Note: the PDK is modified. The flow below ran on ASAP7 with modified .lib files, in which the cells' delays, pin capacitances and power were randomly rescaled. The results are therefore not those of the original ASAP7. The other PDK files (.lef, .gds, wire RC) are unchanged.

[config.mk]
export PLATFORM = asap7
export DESIGN_NAME = fuzz_round_ctrl
export DESIGN_NICKNAME = d
export VERILOG_FILES = /design/src/rtl/fuzz_round_ctrl.sv
export SDC_FILE = /design/constraint.sdc
export NUM_CORES = 1
export LEC_CHECK = 0
export BUFFER_PORTS_ARGS = -buffer_cell BUFx2_ASAP7_75t_R
export CAP_MARGIN = 30
export CORE_MARGIN = 1
export CORE_UTILIZATION = 60
export CORNER = TC
export CTS_CLUSTER_SIZE = 28
export DETAILED_ROUTE_END_ITERATION = 6
export GPL_TIMING_DRIVEN = 0
export HOLD_SLACK_MARGIN = 3.0
export PLACE_DENSITY_LB_ADDON = 0.25
export SYNTH_ARGS = -nofsm -noshare
export SYNTH_HDL_FRONTEND = slang
export SYNTH_SLANG_ARGS = --single-unit
export TC_NLDM_LIB_FILES = /design/modified/asap7sc7p5t_AO_RVT_TT_nldm_211120.lib /design/modified/asap7sc7p5t_INVBUF_RVT_TT_nldm_220122.lib /design/modified/asap7sc7p5t_OA_RVT_TT_nldm_211120.lib /design/modified/asap7sc7p5t_SIMPLE_RVT_TT_nldm_211120.lib /design/modified/asap7sc7p5t_SEQ_RVT_TT_nldm_220123.lib
[constraint.sdc]
# times in ps, capacitances in fF
create_clock -name clock -period 2450 [get_ports clock]
set_input_delay 122.5 -clock clock [delete_from_list [all_inputs] [get_ports clock]]
set_output_delay 122.5 -clock clock [all_outputs]
set_load 2 [all_outputs]
[src/rtl/fuzz_round_ctrl.sv]
// rtl/fuzz_round_ctrl.sv - fuzzing round sequencer: core reset, stall/watchdog irq, round report
module fuzz_round_ctrl #(
    parameter int COV_W       = 30,
    parameter int CNT_W       = 32,
    parameter int STALL_BASE  = 1000,
    parameter int STALL_SHIFT = 19,
    parameter int WDOG_LIMIT  = 50000,
    parameter int DRAIN_LIMIT = 4096,
    parameter int RST_HOLD    = 8
) (
    input  logic             clock,
    input  logic             reset,
    input  logic             start,
    input  logic [COV_W-1:0] cov,
    input  logic [63:0]      tohost,
    output logic             core_reset,
    output logic             soft_irq,
    output logic             rsp_valid,
    input  logic             rsp_ready,
    output logic [2:0]       rsp_status,
    output logic [COV_W-1:0] rsp_cov,
    output logic [CNT_W-1:0] rsp_cycles
);

    typedef enum logic [2:0] {
        S_IDLE   = 3'd0,
        S_RUN    = 3'd1,
        S_DRAIN  = 3'd2,
        S_REPORT = 3'd3,
        S_HOLD   = 3'd4
    } state_t;

    localparam int              PROD_W        = CNT_W + COV_W;
    localparam int              HOLD_W        = $clog2(RST_HOLD + 1);
    localparam logic [CNT_W-1:0] CNT_MAX      = '1;
    localparam logic [CNT_W-1:0] WDOG_LIM     = CNT_W'(WDOG_LIMIT);
    localparam logic [CNT_W-1:0] DRAIN_LIM    = CNT_W'(DRAIN_LIMIT);
    localparam logic [HOLD_W-1:0] HOLD_LAST   = HOLD_W'(RST_HOLD - 1);
    localparam logic [2:0]      ST_PASS       = 3'd1;
    localparam logic [2:0]      ST_STALL_PASS = 3'd2;
    localparam logic [2:0]      ST_TIMEOUT    = 3'd5;

    state_t state, state_n;

    logic [CNT_W-1:0]  cycles, wdog, stall, drain;
    logic [COV_W-1:0]  pre_cov;
    logic [HOLD_W-1:0] hold_cnt;

    logic [PROD_W-1:0] thresh_wide;
    logic [CNT_W-1:0]  thresh;
    logic              finished, stall_hit, wdog_hit, drain_hit, hold_done;
    logic [2:0]        status_n;
    logic              report_load;
    logic              core_reset_d, soft_irq_d, rsp_valid_d;
    logic              unused_tohost_hi;

    function automatic logic [CNT_W-1:0] sat_inc(input logic [CNT_W-1:0] v);
        return (v == CNT_MAX) ? v : v + CNT_W'(1);
    endfunction

    assign unused_tohost_hi = ^tohost[63:1];

    // Threshold grows with coverage; the wide product is clamped rather than wrapped.
    always_comb begin
        thresh_wide = PROD_W'(STALL_BASE) * (PROD_W'(cov >> STALL_SHIFT) + PROD_W'(1));
        thresh      = (|thresh_wide[PROD_W-1:CNT_W]) ? CNT_MAX : thresh_wide[CNT_W-1:0];
    end

    assign finished  = tohost[0];
    assign stall_hit = (stall >= thresh);
    assign wdog_hit  = (wdog >= WDOG_LIM);
    assign drain_hit = (drain >= DRAIN_LIM);
    assign hold_done = (hold_cnt == HOLD_LAST);

    always_ff @(posedge clock) begin
        if (!reset) begin
            state      <= S_IDLE;
            core_reset <= 1'b1;
            soft_irq   <= 1'b0;
            rsp_valid  <= 1'b0;
            rsp_status <= '0;
            rsp_cov    <= '0;
            rsp_cycles <= '0;
        end else begin
            state      <= state_n;
            core_reset <= core_reset_d;
            soft_irq   <= soft_irq_d;
            rsp_valid  <= rsp_valid_d;
            if (report_load) begin
                rsp_status <= status_n;
                rsp_cov    <= cov;
                rsp_cycles <= sat_inc(cycles);
            end
        end
    end

    // tohost is checked ahead of any expiry so a coincident pass is never lost.
    always_comb begin
        state_n  = state;
        status_n = '0;
        case (state)
            S_IDLE: begin
                if (start) state_n = S_RUN;
            end
            S_RUN: begin
                if (finished) begin
                    state_n  = S_REPORT;
                    status_n = ST_PASS;
                end else if (stall_hit || wdog_hit) begin
                    state_n = S_DRAIN;
                end
            end
            S_DRAIN: begin
                if (finished) begin
                    state_n  = S_REPORT;
                    status_n = ST_STALL_PASS;
                end else if (drain_hit) begin
                    state_n  = S_REPORT;
                    status_n = ST_TIMEOUT;
                end
            end
            S_REPORT: begin
                if (rsp_ready) state_n = S_HOLD;
            end
            S_HOLD: begin
                if (hold_done) state_n = S_IDLE;
            end
            default: state_n = S_IDLE;
        endcase
    end

    // Outputs are decoded from the next state and registered, so they track state with no lag.
    always_comb begin
        core_reset_d = !((state_n == S_RUN) || (state_n == S_DRAIN));
        soft_irq_d   = (state_n == S_DRAIN);
        rsp_valid_d  = (state_n == S_REPORT);
        report_load  = ((state == S_RUN) || (state == S_DRAIN)) && (state_n == S_REPORT);
    end

    always_ff @(posedge clock) begin
        if (!reset) begin
            cycles   <= '0;
            wdog     <= '0;
            stall    <= '0;
            drain    <= '0;
            pre_cov  <= '0;
            hold_cnt <= '0;
        end else begin
            case (state)
                S_IDLE: begin
                    cycles   <= '0;
                    wdog     <= '0;
                    stall    <= '0;
                    drain    <= '0;
                    pre_cov  <= '0;
                    hold_cnt <= '0;
                end
                S_RUN: begin
                    cycles <= sat_inc(cycles);
                    wdog   <= sat_inc(wdog);
                    if (cov != pre_cov) begin
                        pre_cov <= cov;
                        stall   <= '0;
                    end else begin
                        stall <= sat_inc(stall);
                    end
                end
                S_DRAIN: begin
                    cycles <= sat_inc(cycles);
                    drain  <= sat_inc(drain);
                end
                S_REPORT: begin
                    hold_cnt <= '0;
                end
                S_HOLD: begin
                    hold_cnt <= hold_cnt + HOLD_W'(1);
                end
                default: begin
                    hold_cnt <= '0;
                end
            endcase
        end
    end

endmodule

[asap7_excerpts/config.mk]
# Some lines of asap7/config.mk
# The design's config.mk overrides what is set with ?=.
export DONT_USE_CELLS          = *x1p*_ASAP7* *xp*_ASAP7*
export DONT_USE_CELLS          += SDF* ICG*
export MIN_ROUTING_LAYER       ?= M2
export MIN_CLK_ROUTING_LAYER   ?= M4
export MAX_ROUTING_LAYER       ?= M7
[asap7_excerpts/tech.lef]
# Some lines of asap7/lef/asap7_tech_1x_201209.lef
LAYER M2
  TYPE ROUTING ;
  DIRECTION HORIZONTAL ;
  WIDTH 0.018 ;
  PITCH 0.045 0.036 ;
END M2
LAYER M3
  TYPE ROUTING ;
  DIRECTION VERTICAL ;
  PITCH 0.036 ;
  WIDTH 0.018 ;
END M3
LAYER M4
  TYPE ROUTING ;
  DIRECTION HORIZONTAL ;
  PITCH 0.048 ;
  WIDTH 0.024 ;
END M4
LAYER M5
  TYPE ROUTING ;
  DIRECTION VERTICAL ;
  PITCH 0.048 ;
  WIDTH 0.024 ;
END M5
LAYER M6
  TYPE ROUTING ;
  DIRECTION HORIZONTAL ;
  PITCH 0.064 ;
  WIDTH 0.032 ;
END M6
LAYER M7
  TYPE ROUTING ;
  DIRECTION VERTICAL ;
  PITCH 0.064 ;
  WIDTH 0.032 ;
  TYPE ROUTING ;
  DIRECTION VERTICAL ;
END M7
# Some lines of asap7/lef/asap7sc7p5t_28_R_1x_220121a.lef
SITE asap7sc7p5t
  CLASS CORE ;
  SIZE 0.054 BY 0.270 ;
END asap7sc7p5t
[asap7_excerpts/setRC.tcl]
# Some lines of asap7/setRC.tcl
# kohm/um and fF/um, for estimates until the routed wires are extracted.
set_layer_rc -layer M2 -resistance 4.62311E-02 -capacitance 1.84542E-01
set_layer_rc -layer M3 -resistance 3.63251E-02 -capacitance 1.53955E-01
set_layer_rc -layer M4 -resistance 2.03083E-02 -capacitance 1.89434E-01
set_layer_rc -layer M5 -resistance 1.93005E-02 -capacitance 1.71593E-01
set_layer_rc -layer M6 -resistance 1.18619E-02 -capacitance 1.76146E-01
set_layer_rc -layer M7 -resistance 1.25311E-02 -capacitance 1.47030E-01
set_wire_rc -signal -resistance 3.23151E-02 -capacitance 1.73323E-01
set_wire_rc -clock -resistance 5.13971E-02 -capacitance 1.44549E-01
[asap7_excerpts/modified/cells.lib]
/* modified .lib: these are not the original PDK's values */
/* An excerpt, not the whole library; the values are the modified ones that the flow read. Cells:
   for some kinds of gate, the type with the most total area after synthesis (run 1). Some cells of
   the worst setup path after layout (run 1) are included. Delay tables are given for some arcs of
   that path, cut to the rows and columns near its slews and loads. Of an arc's conditions, only
   those that set its delay on the path are kept. Further tables are examples, with their first few
   index points only. All files have the units and conditions of the first. Other cells, attributes
   and tables are omitted. */
/* /design/modified/asap7sc7p5t_AO_RVT_TT_nldm_211120.lib (modified) */
library (asap7sc7p5t_AO_RVT_TT_nldm_211120) {
  delay_model : table_lookup;
  capacitive_load_unit (1,ff);
  leakage_power_unit : "1pW";
  time_unit : "1ps";
  voltage_unit : "1V";
  nom_voltage : 0.7;
  lu_table_template (delay_template_7x7_x1) {
    variable_1 : input_net_transition;
    variable_2 : total_output_net_capacitance;
  }
  cell (AO21x1_ASAP7_75t_R) {
    area : 0.08748;
    leakage_power () {
      value : 228.106;
    }
    pin (Y) {
      direction : output;
      function : "(A1 * A2) + (B)";
      max_capacitance : 46.08;
    }
    pin (A1) {
      direction : input;
      capacitance : 0.800676;
    }
    pin (A2) {
      direction : input;
      capacitance : 0.820829;
    }
    pin (B) {
      direction : input;
      capacitance : 0.821861;
    }
  }
  cell (AO22x1_ASAP7_75t_R) {
    area : 0.13122;
    pin (Y) {
      direction : output;
      function : "(A1 * A2) + (B1 * B2)";
      max_capacitance : 46.08;
      timing () {
        related_pin : "A2";
        timing_sense : positive_unate;
        timing_type : combinational;
        when : "(A1 * !B1 * B2)";
        cell_fall (delay_template_7x7_x1) {
          index_1 ("40, 80, 160, 320");
          index_2 ("0.72, 1.44");
          values ( \
            "48.0239, 52.8386", \
            "58.1869, 63.2928", \
            "72.4506, 77.9552", \
            "93.0785, 99.3064" \
          );
        }
      }
    }
    pin (A1) {
      direction : input;
      capacitance : 0.537532;
    }
    pin (A2) {
      direction : input;
      capacitance : 0.588349;
    }
    pin (B1) {
      direction : input;
      capacitance : 0.571582;
    }
    pin (B2) {
      direction : input;
      capacitance : 0.609756;
    }
  }
}
/* /design/modified/asap7sc7p5t_INVBUF_RVT_TT_nldm_220122.lib (modified) */
library (asap7sc7p5t_INVBUF_RVT_TT_nldm_211120) {
  lu_table_template (delay_template_7x7_x1) {
    variable_1 : input_net_transition;
    variable_2 : total_output_net_capacitance;
  }
  cell (BUFx2_ASAP7_75t_R) {
    area : 0.0729;
    leakage_power () {
      value : 215.553;
    }
    pin (Y) {
      direction : output;
      function : "A";
      max_capacitance : 92.16;
    }
    pin (A) {
      direction : input;
      capacitance : 0.758676;
    }
  }
  cell (BUFx5_ASAP7_75t_R) {
    area : 0.11664;
    pin (Y) {
      direction : output;
      function : "A";
      max_capacitance : 184.32;
      timing () {
        related_pin : "A";
        timing_sense : positive_unate;
        timing_type : combinational;
        cell_rise (delay_template_7x7_x1) {
          index_1 ("20, 40, 80");
          index_2 ("11.52, 23.04");
          values ( \
            "35.8634, 46.1133", \
            "42.6114, 52.792", \
            "52.3328, 62.6203" \
          );
        }
      }
    }
    pin (A) {
      direction : input;
      capacitance : 0.894312;
    }
  }
  cell (INVx1_ASAP7_75t_R) {
    area : 0.04374;
    leakage_power () {
      value : 120.223;
    }
    pin (Y) {
      direction : output;
      function : "!A";
      max_capacitance : 46.08;
      timing () {
        related_pin : "A";
        timing_sense : negative_unate;
        timing_type : combinational;
        cell_fall (delay_template_7x7_x1) {
          index_1 ("40, 80");
          index_2 ("1.44, 2.88, 5.76");
          values ( \
            "18.892, 26.0582, 37.1519", \
            "25.141, 35.1884, 49.971" \
          );
        }
      }
    }
    pin (A) {
      direction : input;
      capacitance : 0.719116;
    }
  }
}
/* /design/modified/asap7sc7p5t_OA_RVT_TT_nldm_211120.lib (modified) */
library (asap7sc7p5t_OA_RVT_TT_nldm_211120) {
  lu_table_template (delay_template_7x7_x1) {
    variable_1 : input_net_transition;
    variable_2 : total_output_net_capacitance;
  }
  cell (OA21x2_ASAP7_75t_R) {
    area : 0.10206;
    leakage_power () {
      value : 444.555;
    }
    pin (Y) {
      direction : output;
      function : "(A1 * B) + (A2 * B)";
      max_capacitance : 92.16;
    }
    pin (A1) {
      direction : input;
      capacitance : 0.726636;
    }
    pin (A2) {
      direction : input;
      capacitance : 0.766207;
    }
    pin (B) {
      direction : input;
      capacitance : 0.750177;
    }
  }
  cell (OAI21x1_ASAP7_75t_R) {
    area : 0.11664;
    pin (Y) {
      direction : output;
      function : "(!A1 * !A2) + (!B)";
      max_capacitance : 46.08;
      timing () {
        related_pin : "A2";
        timing_sense : negative_unate;
        timing_type : combinational;
        cell_rise (delay_template_7x7_x1) {
          index_1 ("20, 40");
          index_2 ("1.44, 2.88");
          values ( \
            "23.0597, 30.6272", \
            "28.6919, 37.3971" \
          );
        }
      }
    }
    pin (A1) {
      direction : input;
      capacitance : 1.45724;
    }
    pin (A2) {
      direction : input;
      capacitance : 1.24777;
    }
    pin (B) {
      direction : input;
      capacitance : 1.6384;
    }
  }
}
/* /design/modified/asap7sc7p5t_SIMPLE_RVT_TT_nldm_211120.lib (modified) */
library (asap7sc7p5t_SIMPLE_RVT_TT_nldm_211120) {
  lu_table_template (delay_template_7x7_x1) {
    variable_1 : input_net_transition;
    variable_2 : total_output_net_capacitance;
  }
  power_lut_template (power_template_7x7_x1) {
    variable_1 : input_transition_time;
    variable_2 : total_output_net_capacitance;
  }
  cell (AND3x1_ASAP7_75t_R) {
    area : 0.08748;
    leakage_power () {
      value : 178.345;
    }
    pin (Y) {
      direction : output;
      function : "(A * B * C)";
      max_capacitance : 46.08;
      internal_power () {
        related_pin : "C";
        rise_power (power_template_7x7_x1) {
          index_1 ("5, 10, 20");
          index_2 ("0.72, 1.44, 2.88");
          values ( \
            "0.0874963, 0.091313, 0.0954153", \
            "0.0846191, 0.0882609, 0.0923878", \
            "0.0803773, 0.0836815, 0.0857315" \
          );
        }
      }
    }
    pin (A) {
      direction : input;
      capacitance : 0.678218;
    }
    pin (B) {
      direction : input;
      capacitance : 0.635967;
    }
    pin (C) {
      direction : input;
      capacitance : 0.635133;
    }
  }
  cell (AND4x1_ASAP7_75t_R) {
    area : 0.10206;
    pin (Y) {
      direction : output;
      function : "(A * B * C * D)";
      max_capacitance : 46.08;
      timing () {
        related_pin : "D";
        timing_sense : positive_unate;
        timing_type : combinational;
        cell_fall (delay_template_7x7_x1) {
          index_1 ("20, 40");
          index_2 ("2.88, 5.76");
          values ( \
            "36.0999, 47.9018", \
            "43.6546, 55.4735" \
          );
        }
      }
    }
    pin (A) {
      direction : input;
      capacitance : 0.683813;
    }
    pin (B) {
      direction : input;
      capacitance : 0.635399;
    }
    pin (C) {
      direction : input;
      capacitance : 0.6317;
    }
    pin (D) {
      direction : input;
      capacitance : 0.652946;
    }
  }
  cell (FAx1_ASAP7_75t_R) {
    area : 0.20412;
    leakage_power () {
      value : 405.281;
    }
    pin (CON) {
      direction : output;
      function : "(!A * !B) + (!A * !CI) + (!B * !CI)";
      max_capacitance : 46.08;
    }
    pin (SN) {
      direction : output;
      function : "(A * B * !CI) + (A * !B * CI) + (!A * B * CI) + (!A * !B * !CI)";
      max_capacitance : 46.08;
      timing () {
        related_pin : "CON";
        timing_sense : negative_unate;
        timing_type : combinational_rise;
        when : "(!A * !B * CI)";
        cell_rise (delay_template_7x7_x1) {
          index_1 ("40, 80, 160");
          index_2 ("0.72, 1.44");
          values ( \
            "20.4163, 25.6633", \
            "26.9546, 34.3164", \
            "35.7966, 45.5956" \
          );
        }
      }
    }
    pin (A) {
      direction : input;
      capacitance : 2.2837;
    }
    pin (B) {
      direction : input;
      capacitance : 2.49589;
    }
    pin (CI) {
      direction : input;
      capacitance : 1.86807;
    }
  }
  cell (NAND2x1_ASAP7_75t_R) {
    area : 0.08748;
    leakage_power () {
      value : 225.352;
    }
    pin (Y) {
      direction : output;
      function : "(!A) + (!B)";
      max_capacitance : 46.08;
      timing () {
        related_pin : "A";
        timing_sense : negative_unate;
        timing_type : combinational;
        cell_rise (delay_template_7x7_x1) {
          index_1 ("5, 10, 20");
          index_2 ("0.72, 1.44, 2.88");
          values ( \
            "8.92431, 11.4735, 16.4456", \
            "10.3995, 13.0324, 17.9879", \
            "13.5456, 16.1289, 21.1458" \
          );
        }
      }
    }
    pin (A) {
      direction : input;
      capacitance : 1.39616;
    }
    pin (B) {
      direction : input;
      capacitance : 1.39637;
    }
  }
  cell (NOR2x1_ASAP7_75t_R) {
    area : 0.08748;
    leakage_power () {
      value : 191.206;
    }
    pin (Y) {
      direction : output;
      function : "(!A * !B)";
      max_capacitance : 46.08;
      timing () {
        related_pin : "A";
        timing_sense : negative_unate;
        timing_type : combinational;
        cell_rise (delay_template_7x7_x1) {
          index_1 ("5, 10");
          index_2 ("0.72, 1.44, 2.88");
          values ( \
            "7.97669, 10.388, 15.1384", \
            "9.26898, 11.6994, 16.4744" \
          );
        }
      }
    }
    pin (A) {
      direction : input;
      capacitance : 1.09148;
    }
    pin (B) {
      direction : input;
      capacitance : 1.10873;
    }
  }
  cell (OR2x2_ASAP7_75t_R) {
    area : 0.08748;
    leakage_power () {
      value : 331.911;
    }
    pin (Y) {
      direction : output;
      function : "(A) + (B)";
      max_capacitance : 92.16;
    }
    pin (A) {
      direction : input;
      capacitance : 0.618195;
    }
    pin (B) {
      direction : input;
      capacitance : 0.635332;
    }
  }
  cell (OR3x1_ASAP7_75t_R) {
    area : 0.08748;
    pin (Y) {
      direction : output;
      function : "(A) + (B) + (C)";
      max_capacitance : 46.08;
      timing () {
        related_pin : "B";
        timing_sense : positive_unate;
        timing_type : combinational;
        cell_fall (delay_template_7x7_x1) {
          index_1 ("20, 40, 80");
          index_2 ("0.72, 1.44");
          values ( \
            "36.8497, 41.1183", \
            "42.1812, 46.5019", \
            "50.2074, 54.7486" \
          );
        }
      }
    }
    pin (A) {
      direction : input;
      capacitance : 0.721641;
    }
    pin (B) {
      direction : input;
      capacitance : 0.674736;
    }
    pin (C) {
      direction : input;
      capacitance : 0.675085;
    }
  }
  cell (XNOR2x2_ASAP7_75t_R) {
    area : 0.16038;
    pin (Y) {
      direction : output;
      function : "(A * B) + (!A * !B)";
      max_capacitance : 92.16;
      timing () {
        related_pin : "B";
        timing_sense : negative_unate;
        timing_type : combinational;
        when : "!A";
        cell_fall (delay_template_7x7_x1) {
          index_1 ("20, 40");
          index_2 ("1.44, 2.88");
          values ( \
            "56.9749, 62.4057", \
            "62.8211, 68.2447" \
          );
        }
      }
    }
    pin (A) {
      direction : input;
      capacitance : 1.245;
    }
    pin (B) {
      direction : input;
      capacitance : 1.20365;
    }
  }
  cell (XOR2x2_ASAP7_75t_R) {
    area : 0.16038;
    leakage_power () {
      value : 538.414;
    }
    pin (Y) {
      direction : output;
      function : "(A * !B) + (!A * B)";
      max_capacitance : 92.16;
      internal_power () {
        related_pin : "B";
        when : "!A";
        rise_power (power_template_7x7_x1) {
          index_1 ("5, 10");
          index_2 ("1.44, 2.88, 5.76");
          values ( \
            "0.130719, 0.134807, 0.140033", \
            "0.128869, 0.133183, 0.138481" \
          );
        }
      }
    }
    pin (A) {
      direction : input;
      capacitance : 1.17867;
    }
    pin (B) {
      direction : input;
      capacitance : 1.2442;
    }
  }
}
/* /design/modified/asap7sc7p5t_SEQ_RVT_TT_nldm_220123.lib (modified) */
library (asap7sc7p5t_SEQ_RVT_TT_nldm_220123) {
  lu_table_template (delay_template_7x7) {
    variable_1 : input_net_transition;
    variable_2 : total_output_net_capacitance;
  }
  power_lut_template (passive_power_template_7x1) {
    variable_1 : input_transition_time;
  }
  cell (DFFHQNx1_ASAP7_75t_R) {
    area : 0.2916;
    leakage_power () {
      value : 537.585;
    }
    pin (QN) {
      direction : output;
      function : "IQN";
      max_capacitance : 46.08;
      timing () {
        related_pin : "CLK";
        timing_sense : non_unate;
        timing_type : rising_edge;
        cell_rise (delay_template_7x7) {
          index_1 ("5, 10");
          index_2 ("0.72, 1.44, 2.88");
          values ( \
            "48.2922, 53.3113, 61.4857", \
            "50.0696, 55.0944, 63.2706" \
          );
        }
      }
    }
    pin (CLK) {
      direction : input;
      capacitance : 0.731093;
      internal_power () {
        when : "(!D * !QN)";
        fall_power (passive_power_template_7x1) {
          index_1 ("5, 10");
          values ( \
            "0.464808, 0.462028" \
          );
        }
      }
    }
    pin (D) {
      direction : input;
      capacitance : 0.860586;
    }
    ff (IQN,IQNN) {
      clocked_on : "CLK";
      next_state : "!D";
    }
  }
}
Results with the modified .lib:
[Yosys cells after proc, flatten, opt, wreduce, memory -nomap -nowiden]
Cells that the tools add are included.
Storage, ports and cells
  bits in registers: 233
  output and inout bits: 68
  input bits: 98
  word-level logic and storage cells: 80
Operators by class
  multiply operators: 1
  equal/unequal tests: 17
  add/subtract/negate cells: 6
  multiplexer cells: 25
  $lt $le $gt $ge: 3
  reduce and logical (&&, ||, !) cells: 15
Operators by type and width (number)
  32-bit case mux with 2 select lines: 4
  32-bit 2-to-1 mux: 6
  32-bit by 1-bit adder with 32-bit output, second input constant: 4
  32-bit == test, second input constant: 4
  30-bit case mux with 2 select lines: 1
  32-bit by 13-bit >= comparator with 1-bit output, second input constant: 1
  32-bit by 16-bit >= comparator with 1-bit output, second input constant: 1
  32-bit >= comparator: 1
  30-bit 2-to-1 mux: 1
  30-bit inequality test: 1
  30-bit OR reduction, first input constant: 1
  3-bit 2-to-1 mux: 9
  7-bit by 12-bit multiplier with 19-bit output, first input constant: 1
  3-bit case mux with 5 select lines: 1
  11-bit by 1-bit adder with 12-bit output, second input constant: 1
  3-bit by 2-bit == test with 1-bit output, second input constant: 4
  4-bit case mux with 2 select lines: 1
  2-bit AND reduction: 4
  3-bit by 1-bit == test with 1-bit output, second input constant: 2
  3-bit case mux with 2 select lines: 1
  2-bit nonzero test: 3
  4-bit by 1-bit adder with 4-bit output, second input constant: 1
  4-bit by 3-bit == test with 1-bit output, second input constant: 1
  2-bit inequality test, second input constant: 2
  other kinds (9): 11

[Depth between registers and ports, before layout]
Gate-level depths: netlist (run 1).
  depth in word-level cells: 11
  gate-level depth with buffers: 23
  gate-level depth less buffers: 21

[Worst setup path after synthesis (run 1)]
No wires, ideal clock.
  kind: input -> register
  from: input port cov[20]
  to: register soft_irq
  buffers on the path: 2
  stages: 22
  path slack: 1221.8 ps
  required time: 2428.1 ps
  data arrival time: 1206.2 ps
  library setup time: 21.9 ps
  cell sequence: BUFx6f -> AND4x1 -> BUFx5 -> XNOR2x2 -> INVx1 -> FAx1 -> FAx1 -> FAx1 -> INVx1 -> FAx1 -> XOR2x2 -> AND3x1 -> AO221x1 -> OA211x2 -> OAI21x1 -> AOI211x1 -> OR4x1 -> AND5x1 -> OA211x2 -> OR4x2 -> OAI21x1 -> AND4x2
Between the ends
  cells in the longest elaborated chain, start to end: 9
RTL lines
  from (decl): line 14  | input logic [COV_W-1:0] cov,
  11-bit by 1-bit adder with 12-bit output: line 65  | thresh_wide = PROD_W'(STALL_BASE) * (PROD_W'(cov >> STALL_SHIFT) + PROD_W'(1));
  7-bit by 12-bit multiplier with 19-bit output: line 65
  32-bit 2-to-1 mux: line 66  | thresh = (|thresh_wide[PROD_W-1:CNT_W]) ? CNT_MAX : thresh_wide[CNT_W-1:0];
  32-bit >= comparator: line 70  | assign stall_hit = (stall >= thresh);
  1-bit logical OR: line 109  | end else if (stall_hit || wdog_hit) begin
  3-bit 2-to-1 mux: line 109
  3-bit 2-to-1 mux: line 106  | if (finished) begin
  3-bit case mux with 5 select lines: line 101  | case (state)
  3-bit by 2-bit == test with 1-bit output: line 135  | soft_irq_d = (state_n == S_DRAIN);
  to (signal assigned): line 87  | soft_irq <= soft_irq_d;
  to (decl): line 17  | output logic soft_irq,
No other way between the ends.
A chain may end at the register's enable or synchronous reset.

[Final worst setup path (run 1)]
  from: input port cov[19]
  to: register rsp_valid
Between the ends
  cells in the longest elaborated chain, start to end: 9
RTL lines
  11-bit by 1-bit adder with 12-bit output: line 65
  7-bit by 12-bit multiplier with 19-bit output: line 65
  32-bit 2-to-1 mux: line 66
  32-bit >= comparator: line 70
  1-bit logical OR: line 109
  3-bit 2-to-1 mux: line 109
  3-bit 2-to-1 mux: line 106
  3-bit case mux with 5 select lines: line 101
  3-bit by 2-bit == test with 1-bit output: line 136  | rsp_valid_d = (state_n == S_REPORT);
  to (signal assigned): line 88  | rsp_valid <= rsp_valid_d;
  to (decl): line 18  | output logic rsp_valid,
No other way between the ends.

[Use of the excerpt's cells after synthesis (run 1)]
Instances and area
  DFFHQNx1: number 233, area 67.943 um^2
  AND3x1: number 137, area 11.985 um^2
  XOR2x2: number 64, area 10.264 um^2
  INVx1: number 196, area 8.573 um^2
  XNOR2x2: number 52, area 8.340 um^2
  NAND2x1: number 89, area 7.786 um^2
  OR2x2: number 79, area 6.911 um^2
  OR3x1: number 77, area 6.736 um^2
  OA21x2: number 64, area 6.532 um^2
  NOR2x1: number 69, area 6.036 um^2
  AO21x1: number 68, area 5.949 um^2
  FAx1: number 28, area 5.715 um^2
  BUFx2: number 66, area 4.811 um^2
  AO22x1: number 34, area 4.461 um^2
  OAI21x1: number 35, area 4.082 um^2
  AND4x1: number 27, area 2.756 um^2
  BUFx5: number 1, area 0.117 um^2
  types not in the excerpt (33): number 272, area 31.362 um^2
  total: number 1591, area 200.358 um^2

[Worst setup path after layout (run 1), arc by arc]
Extracted parasitics: loads include the wires, and delays are computed at the effective capacitance, not at the whole load.
Launch
  kind: input -> register
  input arrival: 122.5 ps
Arcs
  BUFx2: timing arc A->Y, edge in and out rise->rise, wire delay to the input 0.1 ps, slew at the input 0.2 ps, load capacitance 6.45 fF, cell delay 27.3 ps, arrival at the output 149.8 ps
  AND4x1: timing arc A->Y, edge in and out rise->rise, wire delay to the input 1.1 ps, slew at the input 35.5 ps, load capacitance 2.31 fF, cell delay 52.6 ps, arrival at the output 203.5 ps
  BUFx5: timing arc A->Y, edge in and out rise->rise, wire delay to the input 0.4 ps, slew at the input 36.0 ps, load capacitance 12.48 fF, cell delay 41.3 ps, arrival at the output 245.2 ps
  XNOR2x2: timing arc B->Y, edge in and out rise->fall, wire delay to the input 1.1 ps, slew at the input 31.5 ps, load capacitance 2.39 fF, cell delay 63.8 ps, arrival at the output 310.1 ps
  INVx1: timing arc A->Y, edge in and out fall->rise, wire delay to the input 0.2 ps, slew at the input 23.5 ps, load capacitance 4.90 fF, cell delay 32.0 ps, arrival at the output 342.4 ps
  FAx1: timing arc B->SN, edge in and out rise->fall, wire delay to the input 0.3 ps, slew at the input 51.2 ps, load capacitance 2.15 fF, cell delay 72.7 ps, arrival at the output 415.4 ps
  FAx1: timing arc CI->CON, edge in and out fall->rise, wire delay to the input 0.3 ps, slew at the input 63.9 ps, load capacitance 2.57 fF, cell delay 49.0 ps, arrival at the output 464.6 ps
  FAx1: timing arc B->CON, edge in and out rise->fall, wire delay to the input 0.1 ps, slew at the input 66.8 ps, load capacitance 3.67 fF, cell delay 49.3 ps, arrival at the output 514.1 ps
  FAx1: timing arc CON->SN, edge in and out fall->rise, wire delay to the input 0.0 ps, slew at the input 62.2 ps, load capacitance 0.89 fF, cell delay 25.5 ps, arrival at the output 539.6 ps
  INVx1: timing arc A->Y, edge in and out rise->fall, wire delay to the input 0.1 ps, slew at the input 44.3 ps, load capacitance 2.11 fF, cell delay 22.9 ps, arrival at the output 562.6 ps
  FAx1: timing arc CI->CON, edge in and out fall->rise, wire delay to the input 0.2 ps, slew at the input 26.6 ps, load capacitance 7.89 fF, cell delay 76.5 ps, arrival at the output 639.3 ps
  FAx1: timing arc CON->SN, edge in and out rise->fall, wire delay to the input 0.0 ps, slew at the input 148.8 ps, load capacitance 4.89 fF, cell delay 63.1 ps, arrival at the output 702.4 ps
  AO22x1: timing arc A2->Y, edge in and out fall->fall, wire delay to the input 0.9 ps, slew at the input 137.0 ps, load capacitance 0.77 fF, cell delay 68.7 ps, arrival at the output 772.0 ps
  AO221x1: timing arc C->Y, edge in and out fall->fall, wire delay to the input 0.1 ps, slew at the input 21.0 ps, load capacitance 4.71 fF, cell delay 71.3 ps, arrival at the output 843.4 ps
  AO21x1: timing arc A1->Y, edge in and out fall->fall, wire delay to the input 0.4 ps, slew at the input 60.0 ps, load capacitance 3.04 fF, cell delay 61.9 ps, arrival at the output 905.6 ps
  AND4x1: timing arc D->Y, edge in and out fall->fall, wire delay to the input 0.2 ps, slew at the input 38.3 ps, load capacitance 3.62 fF, cell delay 45.9 ps, arrival at the output 951.7 ps
  AO32x1: timing arc A3->Y, edge in and out fall->fall, wire delay to the input 0.1 ps, slew at the input 36.0 ps, load capacitance 3.18 fF, cell delay 69.9 ps, arrival at the output 1021.7 ps
  OR3x1: timing arc B->Y, edge in and out fall->fall, wire delay to the input 0.4 ps, slew at the input 41.6 ps, load capacitance 0.97 fF, cell delay 44.0 ps, arrival at the output 1066.1 ps
  AO21x1: timing arc A1->Y, edge in and out fall->fall, wire delay to the input 0.1 ps, slew at the input 16.9 ps, load capacitance 3.07 fF, cell delay 46.6 ps, arrival at the output 1112.8 ps
  OA211x2: timing arc B->Y, edge in and out fall->fall, wire delay to the input 0.7 ps, slew at the input 37.7 ps, load capacitance 0.90 fF, cell delay 60.7 ps, arrival at the output 1174.2 ps
  OR4x2: timing arc C->Y, edge in and out fall->fall, wire delay to the input 0.1 ps, slew at the input 18.0 ps, load capacitance 4.10 fF, cell delay 65.4 ps, arrival at the output 1239.7 ps
  OAI21x1: timing arc A2->Y, edge in and out fall->rise, wire delay to the input 0.8 ps, slew at the input 33.4 ps, load capacitance 2.14 fF, cell delay 30.9 ps, arrival at the output 1271.4 ps
  AND3x1: timing arc B->Y, edge in and out rise->rise, wire delay to the input 0.2 ps, slew at the input 39.1 ps, load capacitance 2.12 fF, cell delay 45.6 ps, arrival at the output 1317.2 ps
End of the path
  data arrival time: 1317.9 ps
  required time: 2546.2 ps
  path slack: 1228.3 ps

Results with the modified .lib:
==> impl_metrics.yaml, run 1 <==
outcome:
  outcome: "completed"
routing:
  viasPerCell: 7.62
  m4_length_um: 388
  vias: 14200
  ant_nets: 0
  wl_mm: 3.87
  wl_m2_mm: 1.51
  drt_first_iter_violations: 373
  wl_per_cell_um: 2.08
  route.m3.wl_mm: 1.88
  dr.pass1.iters: 4
  drc: 0
setup_path:
  ff2ff_setup_slack_ps: 1771
  cpPeakStageDelay_ps: 140
  worstPathMaxFanout: 10
  cp_slowest_cell: "FAx1"
  critPathCaptureType: "flip-flop"
  start_kind: "input port"
  critPathTopFamily: "compound AO/OA/AOI/OAI gates"
  reg2reg_depth: 14
  worstSetupPathType: "in -> reg"
  path_buf_inv: 4
  reg2reg_to: "stall[29]$_SDFFE_PN0P_"
  r2r-start: "state[1]$_SDFF_PN0_"
  cp_common_cell: "FAx1"
  worstPathRequired_ps: 2546
  cp.arrival_ps: 1318
  cp_cell_sequence: "BUFx2 -> AND4x1 -> BUFx5 -> XNOR2x2 -> INVx1 -> FAx1 -> FAx1 -> FAx1 -> INVx1 -> FAx1 -> AO22x1 -> AO221x1 -> AO21x1 -> AND4x1 -> AO32x1 -> OR3x1 -> AO21x1 -> OA211x2 -> OR4x2 -> OAI21x1 -> AND3x1"
clocking:
  cts_made_buffers: 25
  tritoncts: "done"
  cts.sinks: 233
  cts_setup_buffers: 0
  clockBufferDepth: 3
  cts_resized: 0
  cts_hold_buf: 0
  h-tree-depth: 1
  path_clk_slew_ps: 23
  cts-root-buf: "BUFx4"
  insertion_delay_ps: 120
place:
  globalplace.congestion: 0.590
  dp_hpwl_mm: 2.91
  io_buffers: 98
layout:
  fillers: 1687
  nets: 1842
  drive_above_1_share_pct: 36.2
  antenna_cells: 0
  syn_to_final_growth_pct: 8.17
  multiInputGateArea_um2: 118
  seq_area_um2: 67.9
power_and_ir_drop:
  power_density_mw_per_mm2: 1660
  leakagePower_nw: 418
  vdd_drop_max_v: 0.000762
synth:
  synth-seq-area-share_pct: 33.9
  ys_ff_latch: 233
  syn_inst: 1591
  synth_warnings: 1
  synth_area_um2: 200
  syn_nets: 1717
  avgSynthCellArea_um2: 0.126
  yosysUniqueCellTypes: 50
grt:
  overflow: 0
  grt_first_pass_wirelength_mm: 6.24
  grt_pass1_vias: 13200
  grt_max_degree: 14
  grt_usage_pct: 11.2
job:
  cap_violations: 0
hold_path:
  hp-class: "in -> reg"
  holdPathEnd: "pre_cov[18]$_SDFFE_PN0P_"
  worstHoldStart: "cov[18]"
  holdPathStages: 2
floorplan:
  die_height_um: 20.3
  ioPinCount: 166
  core_um2: 329
  rows: 67
  start_util_pct: 60.9
  dieArea_um2: 411
  die_w_um: 20.3
sta:
  finClkSkew_ps: 10.5
  rsz0062_at_grt: "no"
  post-route-min-period_ps: 1222
  final_max_slew_viol_count: 0
  worst_pin_slew_ps: 211
  finalCritPeriodShare_pct: 49.9
  slew_headroom_pct: 34.1
  fmax_ghz: 0.819
  hold_violations: 0
  setup_viol: 0
  timing.hold.ws_ps: 38.0
  tns_ps: 0
==> power by group <==
part / switching (W) / internal [W]
registers: 0.00000275 / 0.0000972
logic: 0.0000970 / 0.0000682
clock network: 0.0000529 / 0.0000409
total: 0.000153 / 0.000206
==> area by class of cell <==
class                      count  area share, %
multi-input combinational   1088           54.5
buffer                        73           2.65
clock inverter                11          0.377
inverter                     197           3.98
tap                          134           1.80
sequential                   233           31.3
timing repair buffer          98           3.30
clock buffer                  28           2.08
==> cells in the mapped netlist (all sizes together) <==
cell | number | area (um^2)
NAND3 | 2 | 0.321
AOI21 | 12 | 1.40
AND5 | 11 | 1.46
OR3 | 77 | 6.74
OR4 | 30 | 3.08
XNOR2 | 52 | 8.34
OA221 | 1 | 0.233
NAND2 | 89 | 7.79
AO32 | 13 | 1.53
NOR3 | 6 | 0.962
OAI21 | 35 | 4.08
AND4 | 28 | 2.87
AOI211 | 2 | 0.350
FA | 28 | 5.72
OA31 | 1 | 0.219
AND3 | 138 | 12.2
INV | 197 | 8.63
AO221 | 7 | 1.02
NOR2 | 69 | 6.04
AOI221 | 3 | 0.612
AO22 | 35 | 4.61
OR2 | 79 | 6.91
AO33 | 1 | 0.146
OA22 | 3 | 0.437
XOR2 | 64 | 10.3
AO211 | 3 | 0.700
AO21 | 68 | 5.95
AOI22 | 1 | 0.146
OA21 | 64 | 6.53
OA222 | 2 | 0.350
AO31 | 2 | 0.467
DFFHQN | 233 | 67.9
BUF | 73 | 5.74
OAI22 | 2 | 0.292
OR5 | 15 | 1.75
AND2 | 86 | 7.58
MAJ | 4 | 0.525
OA211 | 54 | 6.30
OA33 | 1 | 0.146
==> placed cells by master, fill, tap and decap left out, drive strengths merged, types with 15 or more instances in the layout <==
cell type,netlist,routed
OR5,15,15
OAI21,35,35
XOR2,64,64
AO21,68,68
OR2,79,79
INV,197,207
OR4,30,30
OR3,77,77
BUF,73,199
DFFHQN,233,233
AND4,28,28
OA21,64,64
OA211,54,54
AND3,138,138
AO22,35,35
XNOR2,52,52
NOR2,69,69
AND2,86,86
NAND2,89,89
FA,28,28
==> per-stage QoR <==
stage          instance area (um^2)  setup slack (ps)  util, %  cells  power (W)
2_1_floorplan                   200              1222        -   1591   0.000249
3_3_place_gp                    211              1131     64.2   1823   0.000267
3_5_place_dp                    211              1120     64.2   1823   0.000268
4_1_cts                         217              1239     65.8   1862   0.000360
5_1_grt                         217              1200     65.8   1862   0.000370
6_report                        217              1228     65.8   1862   0.000359
==> cells by family (layout without fill, tap and decap cells) <==
kind of cell / count (synthesis) / in the layout / synth area share [%]
compound gates: 310 / 310 / 17.7
xor+xnor: 116 / 116 / 9.29
fa+ha+maj: 32 / 32 / 3.11
buf+inv: 270 / 407 / 7.18
flops: 233 / 233 / 33.9
simple gates: 630 / 630 / 28.8
==> layer usage <==
| metal | global-route usage, % | share of wire (%) | vias up |
|---|---|---|---|
| M6 | 0 | 0.077 | 0 |
| M2 | 27.6 | 39 | 7745 |
| M3 | 22.8 | 48 | 739 |
| M4 | 1.96 | 10 | 98 |
| M5 | 2.11 | 2.6 | 4 |
| M7 | 0 | 0 | - |
| M1 | - | - | 5601 |
==> flip-flops by register name, summed over array words and instances, names as in the netlist <==
register	count
core_reset	1
cycles	32
drain	32
hold_cnt	4
pre_cov	30
rsp_cov	30
rsp_cycles	32
rsp_status	3
rsp_valid	1
soft_irq	1
stall	32
state	3
wdog	32
==> worst max path at each step <==
stage          cells past startpoint     from                    to
2_1_floorplan                     22  cov[20]   soft_irq$_SDFF_PN0_
3_3_place_gp                      22  cov[21]   soft_irq$_SDFF_PN0_
5_1_grt                           21  cov[21]  rsp_valid$_SDFF_PN0_
3_5_place_dp                      22  cov[21]   soft_irq$_SDFF_PN0_
6_report                          21  cov[19]  rsp_valid$_SDFF_PN0_
4_1_cts                           22  cov[21]   soft_irq$_SDFF_PN0_
No activity file was read; power rests on OpenSTA's default activity.
==> run 2, diff against run 1 <==
==> constraint.sdc (replaced) <==
# times in ps, capacitances in fF
create_clock -name clock -period 1150 [get_ports clock]
set_input_delay 57.5 -clock clock [delete_from_list [all_inputs] [get_ports clock]]
set_output_delay 57.5 -clock clock [all_outputs]
set_load 2 [all_outputs]
Results with the modified .lib:
==> run 2 against run 1 <==
Register-to-register slack worse by 1300 ps. Global-route usage grew 0.26 points. Clock power grew 130%. Sequential share of layout area decreased by 0.66 points. Cell count up 3.0%. Clock skew is 1.5 ps higher. Wire length is 2.6% higher. Combinational power increased by 120%. Clock-buffer cell count increased by 8. Sequential cell count did not move.
==> impl_metrics.yaml, run 2 (synthesis gave the netlist of run 1 again) <==
clocking:
  insertion_delay_ps: 118
  tritoncts: "done"
  cts-root-buf: "BUFx4"
  clockBufferDepth: 3
  path_clk_slew_ps: 21
  cts_made_buffers: 26
  h-tree-depth: 1
  cts.sinks: 233
  cts_resized: 0
layout:
  design_area_um2: 221
  final_common_cell: "DFFHQNx1"
  syn_to_final_growth_pct: 10.5
  drive_above_1_share_pct: 38.5
  multiInputGateArea_um2: 118
  fillers: 1674
  seq_area_um2: 67.9
  antenna_cells: 0
  nets: 1894
  layout_common_cells: "233 x DFFHQNx1, 209 x BUFx2, 201 x INVx1, 136 x AND3x1, 89 x NAND2x1"
routing:
  ant_nets: 0
  route.m3.wl_mm: 1.96
  m4_length_um: 402
  wl_m2_mm: 1.51
  viasPerCell: 7.57
  drt_first_iter_violations: 360
  dr.pass1.iters: 4
  drc: 0
  vias: 14500
  wl_per_cell_um: 2.07
  wl_mm: 3.97
sta:
  slew_headroom_pct: 34.4
  post-route-min-period_ps: 1099
  hold_violations: 0
  fmax_ghz: 0.910
  finalCritPeriodShare_pct: 95.6
  worst_pin_slew_ps: 210
  setup_viol: 0
  tns_ps: 0
  finClkSkew_ps: 11.9
  rsz0062_at_grt: "no"
  final_max_slew_viol_count: 0
place:
  globalplace.congestion: 0.603
  placed_cell_area_um2: 212
  dp_hpwl_mm: 2.94
  io_buffers: 98
setup_path:
  r2r-start: "state[1]$_SDFF_PN0_"
  critPathCaptureType: "flip-flop"
  start_kind: "input port"
  reg2reg_to: "stall[29]$_SDFFE_PN0P_"
  worstSetupPathType: "in -> reg"
  ff2ff_setup_slack_ps: 463
  worstPathRequired_ps: 1245
  worstPathMaxFanout: 10
  cp.arrival_ps: 1194
  reg2reg_depth: 14
hold_path:
  holdPathEnd: "pre_cov[18]$_SDFFE_PN0P_"
  worstHoldStart: "cov[18]"
  hp-class: "in -> reg"
  holdPathStages: 4
grt:
  grt_max_degree: 13
  overflow: 0
  grt_first_pass_wirelength_mm: 6.36
  grt_usage_pct: 11.5
  grt_pass1_vias: 13400
floorplan:
  die_w_um: 20.3
  rows: 67
  dieArea_um2: 411
  die_height_um: 20.3
  start_util_pct: 60.9
  core_um2: 329
  ioPinCount: 166
power_and_ir_drop:
  leakagePower_nw: 426
  p_clk_share_pct: 27.5
  internal_power_w: 0.000466
  vdd_drop_max_v: 0.00161
  p_sw_w: 0.000332
  power_density_mw_per_mm2: 3600
  p_sw_share_pct: 41.6
  pwr-share-comb_pct: 45.8
  pwr-share-seq_pct: 26.7
job:
  cap_violations: 0
outcome:
  outcome: "completed"
[run 2: worst max path at each step]
stage             from                   to  slack [ps]  cells after the start
3_3_place_gp   cov[19]  soft_irq$_SDFF_PN0_        -100                     22
4_1_cts        cov[23]  soft_irq$_SDFF_PN0_           8                     21
6_report       cov[21]  soft_irq$_SDFF_PN0_          51                     22
2_1_floorplan  cov[20]  soft_irq$_SDFF_PN0_           2                     22
5_1_grt        cov[21]  soft_irq$_SDFF_PN0_          18                     22
3_5_place_dp   cov[21]  soft_irq$_SDFF_PN0_        -108                     21
[run 2: repair_timing]
item	4_1_cts	5_1_grt
hold buffers	45	1
endpoints found under the setup margin	0	4
setup buffers	0	5
hold endpoints to repair	25	1
[run 2: cell type report]
type                       instances  share of cell area, %
timing repair buffer             149                   4.97
inverter                         197                   3.91
clock inverter                     8                  0.191
clock buffer                      36                   2.51
tap                              134                   1.76
multi-input combinational       1088                   53.3
sequential                       233                   30.7
buffer                            73                   2.65
[run 2: per-stage QoR]
stage / hold slack, ps / power [W] / setup WS (ps) / cells / util (%)
floorplan: 67.2 / 0.000530 / 1.96 / 1591 / -
global route: 6.32 / 0.000822 / 17.8 / 1918 / 67.3
finish: 13.9 / 0.000798 / 51.0 / 1918 / 67.3
detailed placement: 70.0 / 0.000571 / -108 / 1823 / 64.3
CTS: 3.45 / 0.000789 / 8.40 / 1912 / 67.1
global placement: 69.6 / 0.000568 / -100 / 1823 / 64.3
[run 2: power by group through the flow]
stage / sequential [W] / clock [W] / combinational, W
finish: 0.000213 / 0.000219 / 0.000366
global route: 0.000213 / 0.000228 / 0.000380
CTS: 0.000213 / 0.000221 / 0.000355
detailed placement: 0.000221 / 0 / 0.000350
global placement: 0.000221 / 0 / 0.000347
floorplan: 0.000221 / 0 / 0.000310
[run 2: critical path: stages]
cell     delay [ps]
BUFx2            19
BUFx6f           26
BUFx3            37
XNOR2x2          61
AO21x1           34
XNOR2x2          54
FAx1             43
INVx1            22
FAx1             42
INVx1            21
FAx1            152
AO21x1           66
AO221x1          70
AO21x1           62
AND4x1           47
AO32x1           71
OR3x1            43
AO21x1           45
OA211x2          59
OR4x2            66
OAI21x1          35
AND4x2           53
[run 2: per-layer routing]
metal,vias up,GRT usage (%),share of wire (%)
M7,-,0,0
M6,0,0,0.025
M5,2,2.02,2.5
M4,97,2.38,10
M3,791,23.8,49
M2,7914,27.4,38
M1,5709,-,-
==> run 3, diff against run 2 <==
--- a/config.mk
+++ b/config.mk
@@ -7,8 +7,10 @@
 export LEC_CHECK = 0
 export BUFFER_PORTS_ARGS = -buffer_cell BUFx2_ASAP7_75t_R
 export CAP_MARGIN = 30
+export CELL_PAD_IN_SITES_DETAIL_PLACEMENT = 1
+export CELL_PAD_IN_SITES_GLOBAL_PLACEMENT = 2
 export CORE_MARGIN = 1
-export CORE_UTILIZATION = 60
+export CORE_UTILIZATION = 39
 export CORNER = TC
 export CTS_CLUSTER_SIZE = 28
 export DETAILED_ROUTE_END_ITERATION = 6
==> constraint.sdc (replaced) <==
# times in ps, capacitances in fF
create_clock -name clock -period 1015 [get_ports clock]
set_input_delay 50.75 -clock clock [delete_from_list [all_inputs] [get_ports clock]]
set_output_delay 50.75 -clock clock [all_outputs]
set_load 2 [all_outputs]
Results with the modified .lib:
==> run 3 against run 2 <==
The flow now finishes with violations (setup timing). Setup slack lost 69 ps. Sequential cell count unchanged. Non-clock buffer count is 2 lower. Critical path depth fell by 2. Final area grew 0.71%. Global-route usage decreased by 2.7 points. Core utilization shrank 23 points.
==> impl_metrics.yaml, run 3 (synthesis gave the netlist of run 1 again) <==
clocking:
  cts_made_buffers: 14
  cts.sinks: 233
  clockBufferDepth: 3
  path_clk_slew_ps: 23
  h-tree-depth: 1
  insertion_delay_ps: 109
  tritoncts: "done"
  cts-root-buf: "BUFx8"
place:
  globalplace.congestion: 0.543
  placed_cell_area_um2: 213
  dp_hpwl_mm: 3.37
  io_buffers: 98
  dp.cells: 1855
  pre_cts_ws_ps: -243
hold_path:
  worstHoldStart: "cov[10]"
  hp-class: "in -> reg"
job:
  cap_violations: 0
floorplan:
  ioPinCount: 166
  die_w_um: 24.7
  rows: 83
  core_um2: 507
  dieArea_um2: 608
  start_util_pct: 39.5
  die_height_um: 24.7
sta:
  rsz0062_at_grt: "yes"
  setup_ws_ps: -18.4
  hold_violations: 0
  setup_viol: 2
  tns_ps: -24.8
  fmax_ghz: 0.968
  slew_headroom_pct: 49.7
  finalCritPeriodShare_pct: 102
  worst_pin_slew_ps: 161
  final_max_slew_viol_count: 0
  finClkSkew_ps: 19.2
  post-route-min-period_ps: 1033
setup_path:
  ff2ff_setup_slack_ps: 307
  worstPathMaxFanout: 9
  cp_slowest_cell: "FAx1"
  worstPathRequired_ps: 1100
  critPathCaptureType: "flip-flop"
  cpPeakStageDelay_ps: 81
  cp.arrival_ps: 1119
  startpoint: "cov[23]"
  cp-endpoint: "soft_irq$_SDFF_PN0_"
  cp_cell_sequence: "BUFx4f -> AND5x2 -> NAND2x1 -> XNOR2x2 -> XOR2x2 -> FAx1 -> FAx1 -> INVx1 -> FAx1 -> AO22x1 -> AO221x2 -> AO22x2 -> AND4x1 -> AO32x1 -> OR3x1 -> AO21x1 -> OA211x2 -> OR4x2 -> OAI21x1 -> AND4x2"
  start_kind: "input port"
  cp_common_cell: "FAx1"
  reg2reg_depth: 14
  worstSetupPathType: "in -> reg"
  reg2reg_to: "stall[29]$_SDFFE_PN0P_"
  r2r-start: "state[1]$_SDFF_PN0_"
routing:
  drt_first_iter_violations: 290
  wl_per_cell_um: 2.35
  dr.pass1.iters: 4
  viasPerCell: 7.44
  ant_nets: 0
  vias: 14300
  drc: 0
  wl_mm: 4.54
power_and_ir_drop:
  leakagePower_nw: 431
  power_w: 0.000915
  vdd_drop_max_v: 0.00180
  power_density_mw_per_mm2: 4100
layout:
  layout_common_cells: "233 x DFFHQNx1, 200 x INVx1, 184 x BUFx2, 136 x AND3x1, 89 x NAND2x1"
  layoutNonFillerInstCount: 1927
  syn_to_final_growth_pct: 11.3
  drive_above_1_share_pct: 37.9
  antenna_cells: 0
  fillers: 3224
  design_area_um2: 223
  final_common_cell: "DFFHQNx1"
  nets: 1880
grt:
  grt_first_pass_wirelength_mm: 7.06
  grt_usage_pct: 8.76
  grt_max_degree: 25
  grt_pass1_vias: 13700
  overflow: 0
outcome:
  outcome: "complete, but fails checks"
  violations: "setup timing"
-- run 3: stage by stage --
| step | util, % | hold slack (ps) |
|---|---|---|
| finish | 44.0 | 7.35 |
| global route | 44.0 | 3.61 |
| CTS | 43.9 | 3.10 |
| detailed placement | 41.9 | 70.4 |
| global placement | 41.9 | 70.0 |
| floorplan | - | 67.2 |
-- run 3: metal layers --
| metal | wire [um] | vias to the layer above | GRT usage (%) |
|---|---|---|---|
| M4 | 231 | 62 | 1.45 |
| M5 | 67 | 0 | 1.13 |
| M6 | 0 | 0 | 0 |
| M2 | 2040 | 8137 | 21.8 |
| M7 | 0 | - | 0 |
| M1 | - | 5672 | - |
| M3 | 2200 | 463 | 18.0 |
-- run 3: critical path, delay by kind of cell --
family,cells,cell delay (ps)
and+or+nand+nor,6,271
buffers and inverters,2,50
adders and majority gates,3,215
AOI/OAI and AO/OA,7,385
xor gates and xnor gates,2,138
-- run 3: timing repair --
action                                 4_1_cts  5_1_grt
cloned                                       0        0
setup endpoints to repair                    4        4
setup buffers                               21        2
pin swaps                                   22       19
gates resized for setup                     19        7
endpoints found under the hold margin       24        0
hold buffers                                27        0
-- run 3: how the worst min path moves through the flow --
stage / cells after the start / end
after global routing: 3 / pre_cov[11]$_SDFFE_PN0P_
after global placement: 1 / drain[28]$_SDFFE_PN0P_
after floorplan: 1 / drain[28]$_SDFFE_PN0P_
after CTS: 3 / pre_cov[11]$_SDFFE_PN0P_
final: 3 / pre_cov[10]$_SDFFE_PN0P_
after detailed placement: 2 / rsp_cycles[21]$_SDFFE_PN0P_
-- run 3: power by group --
group / switching, W / total, W / internal [W]
Combinational: 0.000244 / 0.000431 / 0.000187
Clock: 0.000140 / 0.000243 / 0.000103
Sequential: 0.00000646 / 0.000241 / 0.000234
Total: 0.000391 / 0.000915 / 0.000524
-- run 3: area by class of cell --
cell class	instances	area (um^2)	share of cell area [%]
Tap cell	166	4.84	2.17
Multi-Input combinational cell	1088	118	53.0
Inverter	197	8.65	3.88
Clock inverter	9	1.24	0.556
Sequential cell	233	67.9	30.5
Clock buffer	14	4.05	1.82
Timing Repair Buffer	148	11.9	5.32
Buffer	72	6.18	2.77
